## config.mk

```make
export PLATFORM = asap7
export DESIGN_NAME = motor_cmd_parser
export DESIGN_NICKNAME = d
export VERILOG_FILES = /design/src/rtl/motor_cmd_parser.sv
export SDC_FILE = /design/constraint.sdc
export NUM_CORES = 1
export LEC_CHECK = 0
export BUFFER_PORTS_ARGS = -buffer_cell BUFx2_ASAP7_75t_R
export CAP_MARGIN = 10
export CORE_MARGIN = 2.5
export CORE_UTILIZATION = 40
export CORNER = TC
export CTS_CLUSTER_DIAMETER = 5
export DETAILED_ROUTE_END_ITERATION = 7
export PLACE_DENSITY_LB_ADDON = 0.15
export REMOVE_ABC_BUFFERS = 1
export SYNTH_ARGS = -nofsm -noshare
export SYNTH_HDL_FRONTEND = slang
export SYNTH_SLANG_ARGS = --single-unit
```

## constraint.sdc

```tcl
# times in ps, capacitances in fF
create_clock -name clk -period 660 [get_ports clk]
set_input_delay 132 -clock clk [delete_from_list [all_inputs] [get_ports clk]]
set_output_delay 132 -clock clk [all_outputs]
set_load 2 [all_outputs]
```

## src/rtl/motor_cmd_parser.sv

```systemverilog
// ASCII motor command frame parser: {"T":d,"L":v,"R":v}\n -> speeds.
// Fields build in shadow registers and commit only after the closing LF.
module motor_cmd_parser #(
  parameter int TIMEOUT_CYCLES = 50_000_000
) (
  input  logic        clk,
  input  logic        reset,
  input  logic [7:0]  uart_rx_data,
  input  logic        uart_rx_valid,
  output logic        uart_rx_ready,
  output logic        cmd_valid,
  output logic [3:0]  cmd_t,
  output logic [10:0] cmd_left,
  output logic [10:0] cmd_right,
  output logic [4:0]  motor_state,
  output logic        parse_error
);

  localparam int CW = $clog2(TIMEOUT_CYCLES + 1);
  localparam logic [CW-1:0] CNT_LAST = CW'(TIMEOUT_CYCLES - 1);

  typedef enum logic [3:0] {
    WAIT_OPEN, KEY_Q1, KEY_CHAR, KEY_Q2, COLON,
    VAL_FIRST, VAL_INT, VAL_DOT, FRAC1, FRAC2, WAIT_LF
  } state_t;

  state_t      state_q, state_d;
  logic [CW-1:0] cnt_q, cnt_d;
  logic [1:0]  idx_q, idx_d;
  logic        neg_q, neg_d;
  logic [3:0]  int_q, int_d;
  logic [3:0]  f1_q, f1_d;
  logic [3:0]  f2_q, f2_d;
  logic        f2s_q, f2s_d;
  logic [3:0]  t_sh_q, t_sh_d;
  logic [10:0] l_sh_q, l_sh_d;
  logic [10:0] r_sh_q, r_sh_d;
  logic        valid_q, valid_d;
  logic        err_q, err_d;
  logic [3:0]  t_q, t_d;
  logic [10:0] left_q, left_d;
  logic [10:0] right_q, right_d;
  logic [4:0]  ms_q, ms_d;

  logic       acc, is_dig, bad, clr;
  logic [3:0] dv;
  logic [7:0] key, sep;
  logic [9:0] mag;
  logic [10:0] sval;
  logic [4:0] cls;
  logic l_zero, r_zero, l_pos, r_pos, l_neg;

  assign uart_rx_ready = reset;
  assign acc    = uart_rx_valid & uart_rx_ready;
  assign is_dig = (uart_rx_data >= 8'h30) && (uart_rx_data <= 8'h39);
  assign dv     = uart_rx_data[3:0];
  assign sep    = (idx_q == 2'd2) ? 8'h7D : 8'h2C;
  assign mag    = {6'd0, int_q} * 10'd100
                + {6'd0, f1_q} * 10'd10
                + {6'd0, f2_q};
  assign sval   = neg_q ? (11'd0 - {1'b0, mag}) : {1'b0, mag};

  always_comb begin
    key = 8'h54;
    unique case (idx_q)
      2'd1:    key = 8'h4C;
      2'd2:    key = 8'h52;
      default: key = 8'h54;
    endcase
  end

  assign l_zero = (l_sh_q == 11'd0);
  assign r_zero = (r_sh_q == 11'd0);
  assign l_neg  = l_sh_q[10];
  assign l_pos  = !l_sh_q[10] && !l_zero;
  assign r_pos  = !r_sh_q[10] && !r_zero;

  always_comb begin
    cls = 5'b00001;
    unique case (1'b1)
      l_zero && r_zero:           cls = 5'b00001;
      l_pos && (l_sh_q == r_sh_q): cls = 5'b00010;
      l_zero && r_pos:            cls = 5'b00100;
      l_pos && r_zero:            cls = 5'b01000;
      l_neg && r_pos:             cls = 5'b10000;
      default:                    cls = 5'b00001;
    endcase
  end

  always_comb begin
    state_d = state_q;
    cnt_d   = cnt_q;
    idx_d   = idx_q;
    neg_d   = neg_q;
    int_d   = int_q;
    f1_d    = f1_q;
    f2_d    = f2_q;
    f2s_d   = f2s_q;
    t_sh_d  = t_sh_q;
    l_sh_d  = l_sh_q;
    r_sh_d  = r_sh_q;
    t_d     = t_q;
    left_d  = left_q;
    right_d = right_q;
    ms_d    = ms_q;
    valid_d = 1'b0;
    err_d   = 1'b0;
    bad     = 1'b0;
    clr     = 1'b0;

    if (acc) begin
      cnt_d = '0;
      unique case (state_q)
        WAIT_OPEN: if (uart_rx_data == 8'h7B) begin
          state_d = KEY_Q1;
          clr     = 1'b1;
        end
        KEY_Q1: if (uart_rx_data == 8'h22) state_d = KEY_CHAR;
                else bad = 1'b1;
        KEY_CHAR: if (uart_rx_data == key) state_d = KEY_Q2;
                  else bad = 1'b1;
        KEY_Q2: if (uart_rx_data == 8'h22) state_d = COLON;
                else bad = 1'b1;
        COLON: if (uart_rx_data == 8'h3A) begin
          state_d = VAL_FIRST;
          neg_d   = 1'b0;
          int_d   = '0;
          f1_d    = '0;
          f2_d    = '0;
          f2s_d   = 1'b0;
        end else bad = 1'b1;
        VAL_FIRST: if (is_dig) begin
          int_d   = dv;
          state_d = VAL_DOT;
        end else if (uart_rx_data == 8'h2D && idx_q != 2'd0) begin
          neg_d   = 1'b1;
          state_d = VAL_INT;
        end else bad = 1'b1;
        VAL_INT: if (is_dig) begin
          int_d   = dv;
          state_d = VAL_DOT;
        end else bad = 1'b1;
        VAL_DOT: if (uart_rx_data == 8'h2E && idx_q != 2'd0)
          state_d = FRAC1;
        else if (uart_rx_data != sep) bad = 1'b1;
        FRAC1: if (is_dig) begin
          f1_d    = dv;
          state_d = FRAC2;
        end else bad = 1'b1;
        FRAC2: if (is_dig && !f2s_q) begin
          f2_d  = dv;
          f2s_d = 1'b1;
        end else if (uart_rx_data != sep) bad = 1'b1;
        WAIT_LF: if (uart_rx_data == 8'h0A) begin
          t_d     = t_sh_q;
          left_d  = l_sh_q;
          right_d = r_sh_q;
          ms_d    = cls;
          valid_d = 1'b1;
          clr     = 1'b1;
          state_d = WAIT_OPEN;
        end else bad = 1'b1;
        default: state_d = WAIT_OPEN;
      endcase

      // Separator closes the current field; commit it to its shadow slot.
      if (!bad && (state_q == VAL_DOT || state_q == FRAC2)
          && uart_rx_data == sep) begin
        unique case (idx_q)
          2'd0:    t_sh_d = int_q;
          2'd1:    l_sh_d = sval;
          default: r_sh_d = sval;
        endcase
        if (idx_q == 2'd2) state_d = WAIT_LF;
        else begin
          idx_d   = idx_q + 2'd1;
          state_d = KEY_Q1;
        end
      end

      if (bad) begin
        err_d   = 1'b1;
        clr     = 1'b1;
        state_d = (uart_rx_data == 8'h7B) ? KEY_Q1 : WAIT_OPEN;
      end
    end else if (state_q != WAIT_OPEN) begin
      if (cnt_q == CNT_LAST) begin
        err_d   = 1'b1;
        clr     = 1'b1;
        cnt_d   = '0;
        state_d = WAIT_OPEN;
      end else begin
        cnt_d = cnt_q + 1'b1;
      end
    end

    if (clr) begin
      idx_d  = '0;
      neg_d  = 1'b0;
      int_d  = '0;
      f1_d   = '0;
      f2_d   = '0;
      f2s_d  = 1'b0;
      t_sh_d = '0;
      l_sh_d = '0;
      r_sh_d = '0;
    end
  end

  always_ff @(posedge clk) begin
    if (!reset) begin
      state_q <= WAIT_OPEN;
      cnt_q   <= '0;
      idx_q   <= '0;
      neg_q   <= 1'b0;
      int_q   <= '0;
      f1_q    <= '0;
      f2_q    <= '0;
      f2s_q   <= 1'b0;
      t_sh_q  <= '0;
      l_sh_q  <= '0;
      r_sh_q  <= '0;
      valid_q <= 1'b0;
      err_q   <= 1'b0;
      t_q     <= '0;
      left_q  <= '0;
      right_q <= '0;
      ms_q    <= 5'b00001;
    end else begin
      state_q <= state_d;
      cnt_q   <= cnt_d;
      idx_q   <= idx_d;
      neg_q   <= neg_d;
      int_q   <= int_d;
      f1_q    <= f1_d;
      f2_q    <= f2_d;
      f2s_q   <= f2s_d;
      t_sh_q  <= t_sh_d;
      l_sh_q  <= l_sh_d;
      r_sh_q  <= r_sh_d;
      valid_q <= valid_d;
      err_q   <= err_d;
      t_q     <= t_d;
      left_q  <= left_d;
      right_q <= right_d;
      ms_q    <= ms_d;
    end
  end

  assign cmd_valid   = valid_q;
  assign parse_error = err_q;
  assign cmd_t       = t_q;
  assign cmd_left    = left_q;
  assign cmd_right   = right_q;
  assign motor_state = ms_q;

endmodule

```

==> summary.md, run 1 <==
| Metric | Value |
|---|---|
| Dominant cells by area after synthesis | `DFFHQNx1 (34%), OA211x2 (7.6%), NAND2x1 (6.3%)` |
| Layout Nets | `760` |
| Number of inserted diodes | `0` |
| Core Area | `217 sq um` |
| Top-count cell post-synth | `DFFHQNx1` |
| R2R Path Start | `f1_q[1]` |
| Max_slew headroom | `0.583` |
| Slew Viols, Final | `0` |
| R2r endpoint | `l_sh_q[9]` |
| Die height | `between 15 and 20 um` |
| Die Area | `between 300 and 400 sq um` |
| Synth top area share | `0.345` |
| Final worst-path cycle share | `0.900` |
| Worst min-delay path category | `register to register` |
| DR vias/cell | `about 7.1` |
| Hold Path Origin | `motor_state[1]` |
| Worst Hold Path EP | `motor_state[1]` |
| WHS | `between 60 and 70 ps` |
| GPL Wtd Cong | `roughly 0.57` |
| Post-CTS setup buffers | `0` |
| Global-route wire length before repair | `about 2800 um` |
| Clk root buf | `BUFx4` |
| CTS max path bufs | `2` |
| Worst setup margin | `between 60 and 70 ps` |
| Pleak | `slightly below 100 nW` |
| Status | `completed` |
| Die Width | `about 20 um` |
| Worst r2r path cells | `16` |
| DP Area | `just over 90 sq um` |
| RSZ-0062 raised after global routing | `false` |
| Worst R2R Setup Slack | `66 ps` |
| Depth of the CTS H-tree | `3` |
| Sequential share of the synthesized area | `0.345` |
| Share of layout cells above drive strength 1 | `0.340` |
| Ys Warns | `1` |
| Worst-path clk slew | `33 ps` |
| Register area | `30.6 sq um` |
| Count of buffers from port buffering | `44` |
| Crit end category | `register` |
| Setup crit start kind | `register` |
| Max cap viols | `0` |
| Highest clock rate | `1680 MHz` |
| Area delta synth->final | `6.48%` |
| Effective utilization at floorplan | `0.410` |
| Post-detailed-route wirelength per cell | `slightly above 2 um` |
| Fin cells | `between 800 and 900` |
| Synth Area per Inst | `0.123 sq um` |
| Ports | `45` |
| Worst Clk Skew | `6.36 ps` |
| Max VDD drop | `between 0.0008 and 0.0009 V` |
| Via count | `approximately 6,100` |
| Hold depth | `2` |
| HPWL after DPL | `between 1000 and 1500 um` |
| Cells after synthesis | `724` |
| Fin util | `0.437` |
| Vias in the first global route | `5,652` |
| TNS Setup | `0 ps` |
| Top post-synthesis cells by count | `DFFHQNx1 (105), INVx1 (91), NAND2x1 (64)` |
| Crit-path max FO | `8` |
| Worst-skew pair later-pin latency | `around 70 ps` |
| Asr flop ratio synth | `0` |
| Ys flop type | `DFFHQNx1` |
| Worst slew pin tran | `approximately 130 ps` |
| Placement Setup Slack | `approximately 70 ps` |
| Yosys top cell by area | `DFFHQNx1` |
| Remaining global-route overflow | `0` |
| Multi-input gate area | `51.1 sq um` |
| Worst EP required | `between 700 and 800 ps` |
| Fill cell count | `between 1,000 and 1,500` |
| CP arrival | `662 ps` |
| Final setup fails | `0` |
| Pwr Density | `roughly 3300 nW/um^2` |
| Remaining antenna violation count | `0` |
| Largest net degree at the start of global routing | `43` |
| Total Routed Length | `approximately 1700 um` |
| Min cycle time layout | `a little under 600 ps` |
| All-Layer GR Usage | `0.0534` |
| Post-route DRC | `0` |
| Synth Register Bits | `about 110` |
| Synthesized area | `between 80 and 90 sq um` |
| Placed Instances | `840` |
| Design Area, Final | `94.6 sq um` |
| Clock Sinks | `between 100 and 150` |
| CTS buffer count | `9` |
| # rows | `between 50 and 60` |
| Yosys cell types | `38` |
| TritonRoute pass-1 iters | `4` |
| Drt initial violations | `~170` |
| Hold-fix buffers, CTS | `0` |
| PnR Total Power | `312 uW` |
| Final Hold Violating Endpoints | `0` |
| CTS tree | `built` |
| WS Path Type | `register to register` |
| Cts repair resizes | `0` |
cell type report:
| class | count | share of cell area |
|---|---|---|
| flip-flops and latches | 105 | 0.324 |
| well taps | 108 | 0.0333 |
| clock inverters | 5 | 0.0103 |
| repair buffers | 49 | 0.0385 |
| multi-input cells | 487 | 0.540 |
| clock buffers | 10 | 0.0119 |
| inverters | 91 | 0.0421 |
cells in the final DEF (no fill, tap or decap), drive strengths merged, types with 20 or more instances in the layout:
| cell type | instances |
|---|---|
| AND3 | 44 |
| BUF | 59 |
| AO21 | 53 |
| OR2 | 26 |
| AND2 | 44 |
| NAND2 | 64 |
| XNOR2 | 20 |
| DFFHQN | 105 |
| OA211 | 58 |
| OR3 | 30 |
| NOR2 | 24 |
| INV | 94 |
state kept, by name, summed over array words and instances, names as in the netlist:
signal,flops
f2s_q,1
motor_state,5
neg_q,1
l_sh_q,11
f1_q,4
int_q,4
r_sh_q,11
cmd_left,11
idx_q,2
cnt_q,26
cmd_t,4
state_q,4
f2_q,4
cmd_valid,1
parse_error,1
cmd_right,11
t_sh_q,4
layer usage:
metal,wire length [um],vias to the layer above,track usage
M1,-,2485,-
M2,765,3326,0.127
M3,821,231,0.104
M4,118,26,0.0134
M5,35,0,0.0143
M6,0,0,0
M7,0,-,0
power by group:
group | internal [mW] | switching, mW | leakage [nW]
sequential | 0.187 | 0.000913 | 23.0
clock | 0.0367 | 0.0701 | 2.10
combinational | 0.00630 | 0.0108 | 71.8
total | 0.230 | 0.0818 | 96.8
cell families after synthesis:
family | after synthesis | share of synthesized area
XOR/XNOR | 39 | 0.0706
AO/OA/AOI/OAI | 163 | 0.203
flip-flops | 105 | 0.345
AND/OR/NAND/NOR | 277 | 0.285
buffers and inverters | 132 | 0.0801
adder cells (fa/ha/maj) | 8 | 0.0167
worst max-delay path, cell delays in order (launching register included):
cell and delay, ps:
DFFHQNx1 93, FAx1 71, AND2x2 34, INVx1 14
FAx1 18, INVx1 23, MAJx2 28, AO21x1 21
OAI21x1 19, OR2x2 32, AO32x1 32, AOI22x1 19
FAx1 61, INVx1 30, AO31x2 28, XNOR2x2 37
OA211x2 31
how the worst max path moves through the flow:
stage	from	endpoint	slack (ps)	cells past startpoint
after floorplan	f1_q[1]	r_sh_q[9]	77	16
after detailed placement	f1_q[1]	l_sh_q[9]	70	16
after global routing	f1_q[1]	l_sh_q[9]	36	16
after CTS	f1_q[1]	l_sh_q[9]	65	16
final	f1_q[1]	l_sh_q[9]	66	16
after global placement	f1_q[1]	l_sh_q[9]	76	16
Note: power is estimated with default switching activity, not from simulation.
==> run 2: changes to the inputs <==
--- a/config.mk
+++ b/config.mk
@@ -7,8 +7,10 @@
 export LEC_CHECK = 0
 export BUFFER_PORTS_ARGS = -buffer_cell BUFx2_ASAP7_75t_R
 export CAP_MARGIN = 10
+export CELL_PAD_IN_SITES_DETAIL_PLACEMENT = 0
+export CELL_PAD_IN_SITES_GLOBAL_PLACEMENT = 1
 export CORE_MARGIN = 2.5
-export CORE_UTILIZATION = 40
+export CORE_UTILIZATION = 35
 export CORNER = TC
 export CTS_CLUSTER_DIAMETER = 5
 export DETAILED_ROUTE_END_ITERATION = 7
==> summary.md, run 2 (synthesis results as in run 1) <==
| Metric | Value |
|---|---|
| Status | `completed` |
| Design Area, Final | `approximately 95 sq um` |
| DR vias/cell | `~7.0` |
| Int Pwr | `between 200 and 250 uW` |
| Fill cell count | `around 1,300` |
| Worst R2R Setup Slack | `around 58 ps` |
| Worst min-delay path category | `register to register` |
| TritonRoute pass-1 iters | `4` |
| Layout Nets | `between 700 and 800` |
| Min cycle time layout | `602 ps` |
| Worst setup margin | `about 58 ps` |
| R2R Path Start | `f1_q[1]` |
| Crit-path max FO | `8` |
| Clock Sinks | `105` |
| TNS Setup | `0 ps` |
| Clk root buf | `BUFx4` |
| Worst-path cell chain | `FAx1, AND2x2, INVx1, FAx1, INVx1, MAJx2, AO21x1, OAI21x1, OR2x2, AO32x1, AOI22x1, FAx1, INVx1, AO31x2, XNOR2x2, OA211x2` |
| Hold Path Origin | `motor_state[1]` |
| Die Width | `roughly 21 um` |
| Ports | `45` |
| Critical Path Max Stage Delay | `around 93 ps` |
| M4 Usage GRT | `0.0149` |
| Crit end category | `register` |
| GR Util M3 | `0.0971` |
| CTS tree | `built` |
| WS Path Type | `register to register` |
| Die height | `between 20 and 25 um` |
| Clock Power Share | `0.376` |
| Depth of the CTS H-tree | `3` |
| Max cap viols | `0` |
| Worst Hold Path EP | `motor_state[1]` |
| WHS | `63.8 ps` |
| Remaining antenna violation count | `0` |
| NetSw | `around 82 uW` |
| Final setup fails | `0` |
| Worst Clk Skew | `4.85 ps` |
| Remaining global-route overflow | `0` |
| RSZ-0062 raised after global routing | `false` |
| R2r endpoint | `r_sh_q[9]` |
| Effective utilization at floorplan | `0.357` |
| Post-route DRC | `0` |
| Worst-path clk slew | `33 ps` |
| Final worst-path cycle share | `0.913` |
| All-Layer GR Usage | `0.0503` |
| Hold depth | `2` |
| M2 usage | `0.123` |
| Largest register FFs | `26` |
| CTS buffer count | `9` |
| Die Area | `roughly 440 sq um` |
| HPWL after DPL | `around 1400 um` |
| Worst r2r path cells | `16` |
| Total Routed Length | `1840 um` |
| GPL Wtd Cong | `around 0.54` |
| Commonest non-fill, non-tap cell in the layout | `DFFHQNx1` |
| Worst EP required | `around 730 ps` |
| Max VDD drop | `approximately 0.0012 V` |
| Cts repair resizes | `0` |
| Share of layout cells above drive strength 1 | `0.342` |
| Largest net degree at the start of global routing | `43` |
| Global-route wire length before repair | `~2900 um` |
| Core Area | `between 200 and 250 sq um` |
| Pwr Density | `around 3500 nW/um^2` |
| Drt initial violations | `216` |
| Switching Fraction | `0.250` |
| Setup crit start kind | `register` |
| DP Area | `~93 sq um` |
| Area delta synth->final | `7.12%` |
| Worst-skew pair later-pin latency | `69 ps` |
| Post-CTS setup buffers | `0` |
| Highest clock rate | `between 1500 and 2000 MHz` |
| # rows | `58` |
| Worst slew pin tran | `between 100 and 150 ps` |
| Reg with most FFs | `cnt_q` |
| Number of inserted diodes | `0` |
| Pleak | `97.7 nW` |
| Worst path slowest cell | `DFFHQNx1` |
| Max_slew headroom | `0.587` |
| Count of buffers from port buffering | `between 40 and 50` |
| Hold-fix buffers, CTS | `0` |
| Vias in the first global route | `5,621` |
| Post-detailed-route wirelength per cell | `approximately 2.1 um` |
| Busiest grt layer | `M2` |
| Placement Setup Slack | `around 64 ps` |
| Most frequent cells in the layout | `DFFHQNx1 (105), INVx1 (91), NAND2x1 (64)` |
| Slew Viols, Final | `0` |
| Comb pwr share | `0.053` |
| CTS max path bufs | `2` |
| Final Hold Violating Endpoints | `0` |
| Via count | `between 6,000 and 7,000` |
| Flop pwr share | `0.571` |
| CP arrival | `around 670 ps` |
==> run 2: layer usage <==
| layer | vias to the layer above | wire length [um] |
|---|---|---|
| M2 | 3401 | 843 |
| M1 | 2487 | - |
| M6 | 0 | 0 |
| M5 | 0 | 26 |
| M3 | 179 | 869 |
| M4 | 28 | 103 |
| M7 | - | 0 |
==> run 2: power groups by stage <==
stage	clock network (mW)	registers, mW	logic, mW
3_5_place_dp	0	0.197	0.0176
6_report	0.124	0.188	0.0175
4_1_cts	0.126	0.188	0.0177
2_1_floorplan	0	0.196	0.0115
5_1_grt	0.130	0.188	0.0185
3_3_place_gp	0	0.197	0.0176
==> run 2: worst max path at each step <==
stage / slack (ps) / end / startpoint
CTS: 60 / r_sh_q[9] / f1_q[1]
finish: 58 / r_sh_q[9] / f1_q[1]
global route: 34 / r_sh_q[9] / f1_q[1]
detailed placement: 64 / r_sh_q[9] / f1_q[1]
floorplan: 77 / r_sh_q[9] / f1_q[1]
global placement: 74 / l_sh_q[9] / f1_q[1]
==> run 2: critical path: cells and delay by family, from the launching register on <==
family | cells | cell delay [ps]
fa+ha+maj | 4 | 184
buf+inv | 3 | 67
compound gates | 6 | 150
flops | 1 | 93
simple gates | 2 | 67
xor+xnor | 1 | 37
==> run 2: layout make-up <==
| cell class | count | area, sq um | area share |
|---|---|---|---|
| multi-input combinational | 487 | 51.1 | 0.537 |
| sequential | 105 | 30.6 | 0.322 |
| inverter | 91 | 3.98 | 0.0418 |
| timing repair buffer | 50 | 3.73 | 0.0392 |
| tap | 116 | 3.38 | 0.0355 |
| clock buffer | 12 | 1.68 | 0.0176 |
| clock inverter | 4 | 0.671 | 0.00705 |
==> run 2: metrics by stage <==
| step | std cells | util | total power, mW |
|---|---|---|---|
| finish | 865 | 0.383 | 0.329 |
| global route | 865 | 0.383 | 0.337 |
| CTS | 865 | 0.383 | 0.332 |
| detailed placement | 849 | 0.373 | 0.214 |
| global placement | 849 | 0.373 | 0.214 |
| floorplan | 683 | - | 0.208 |
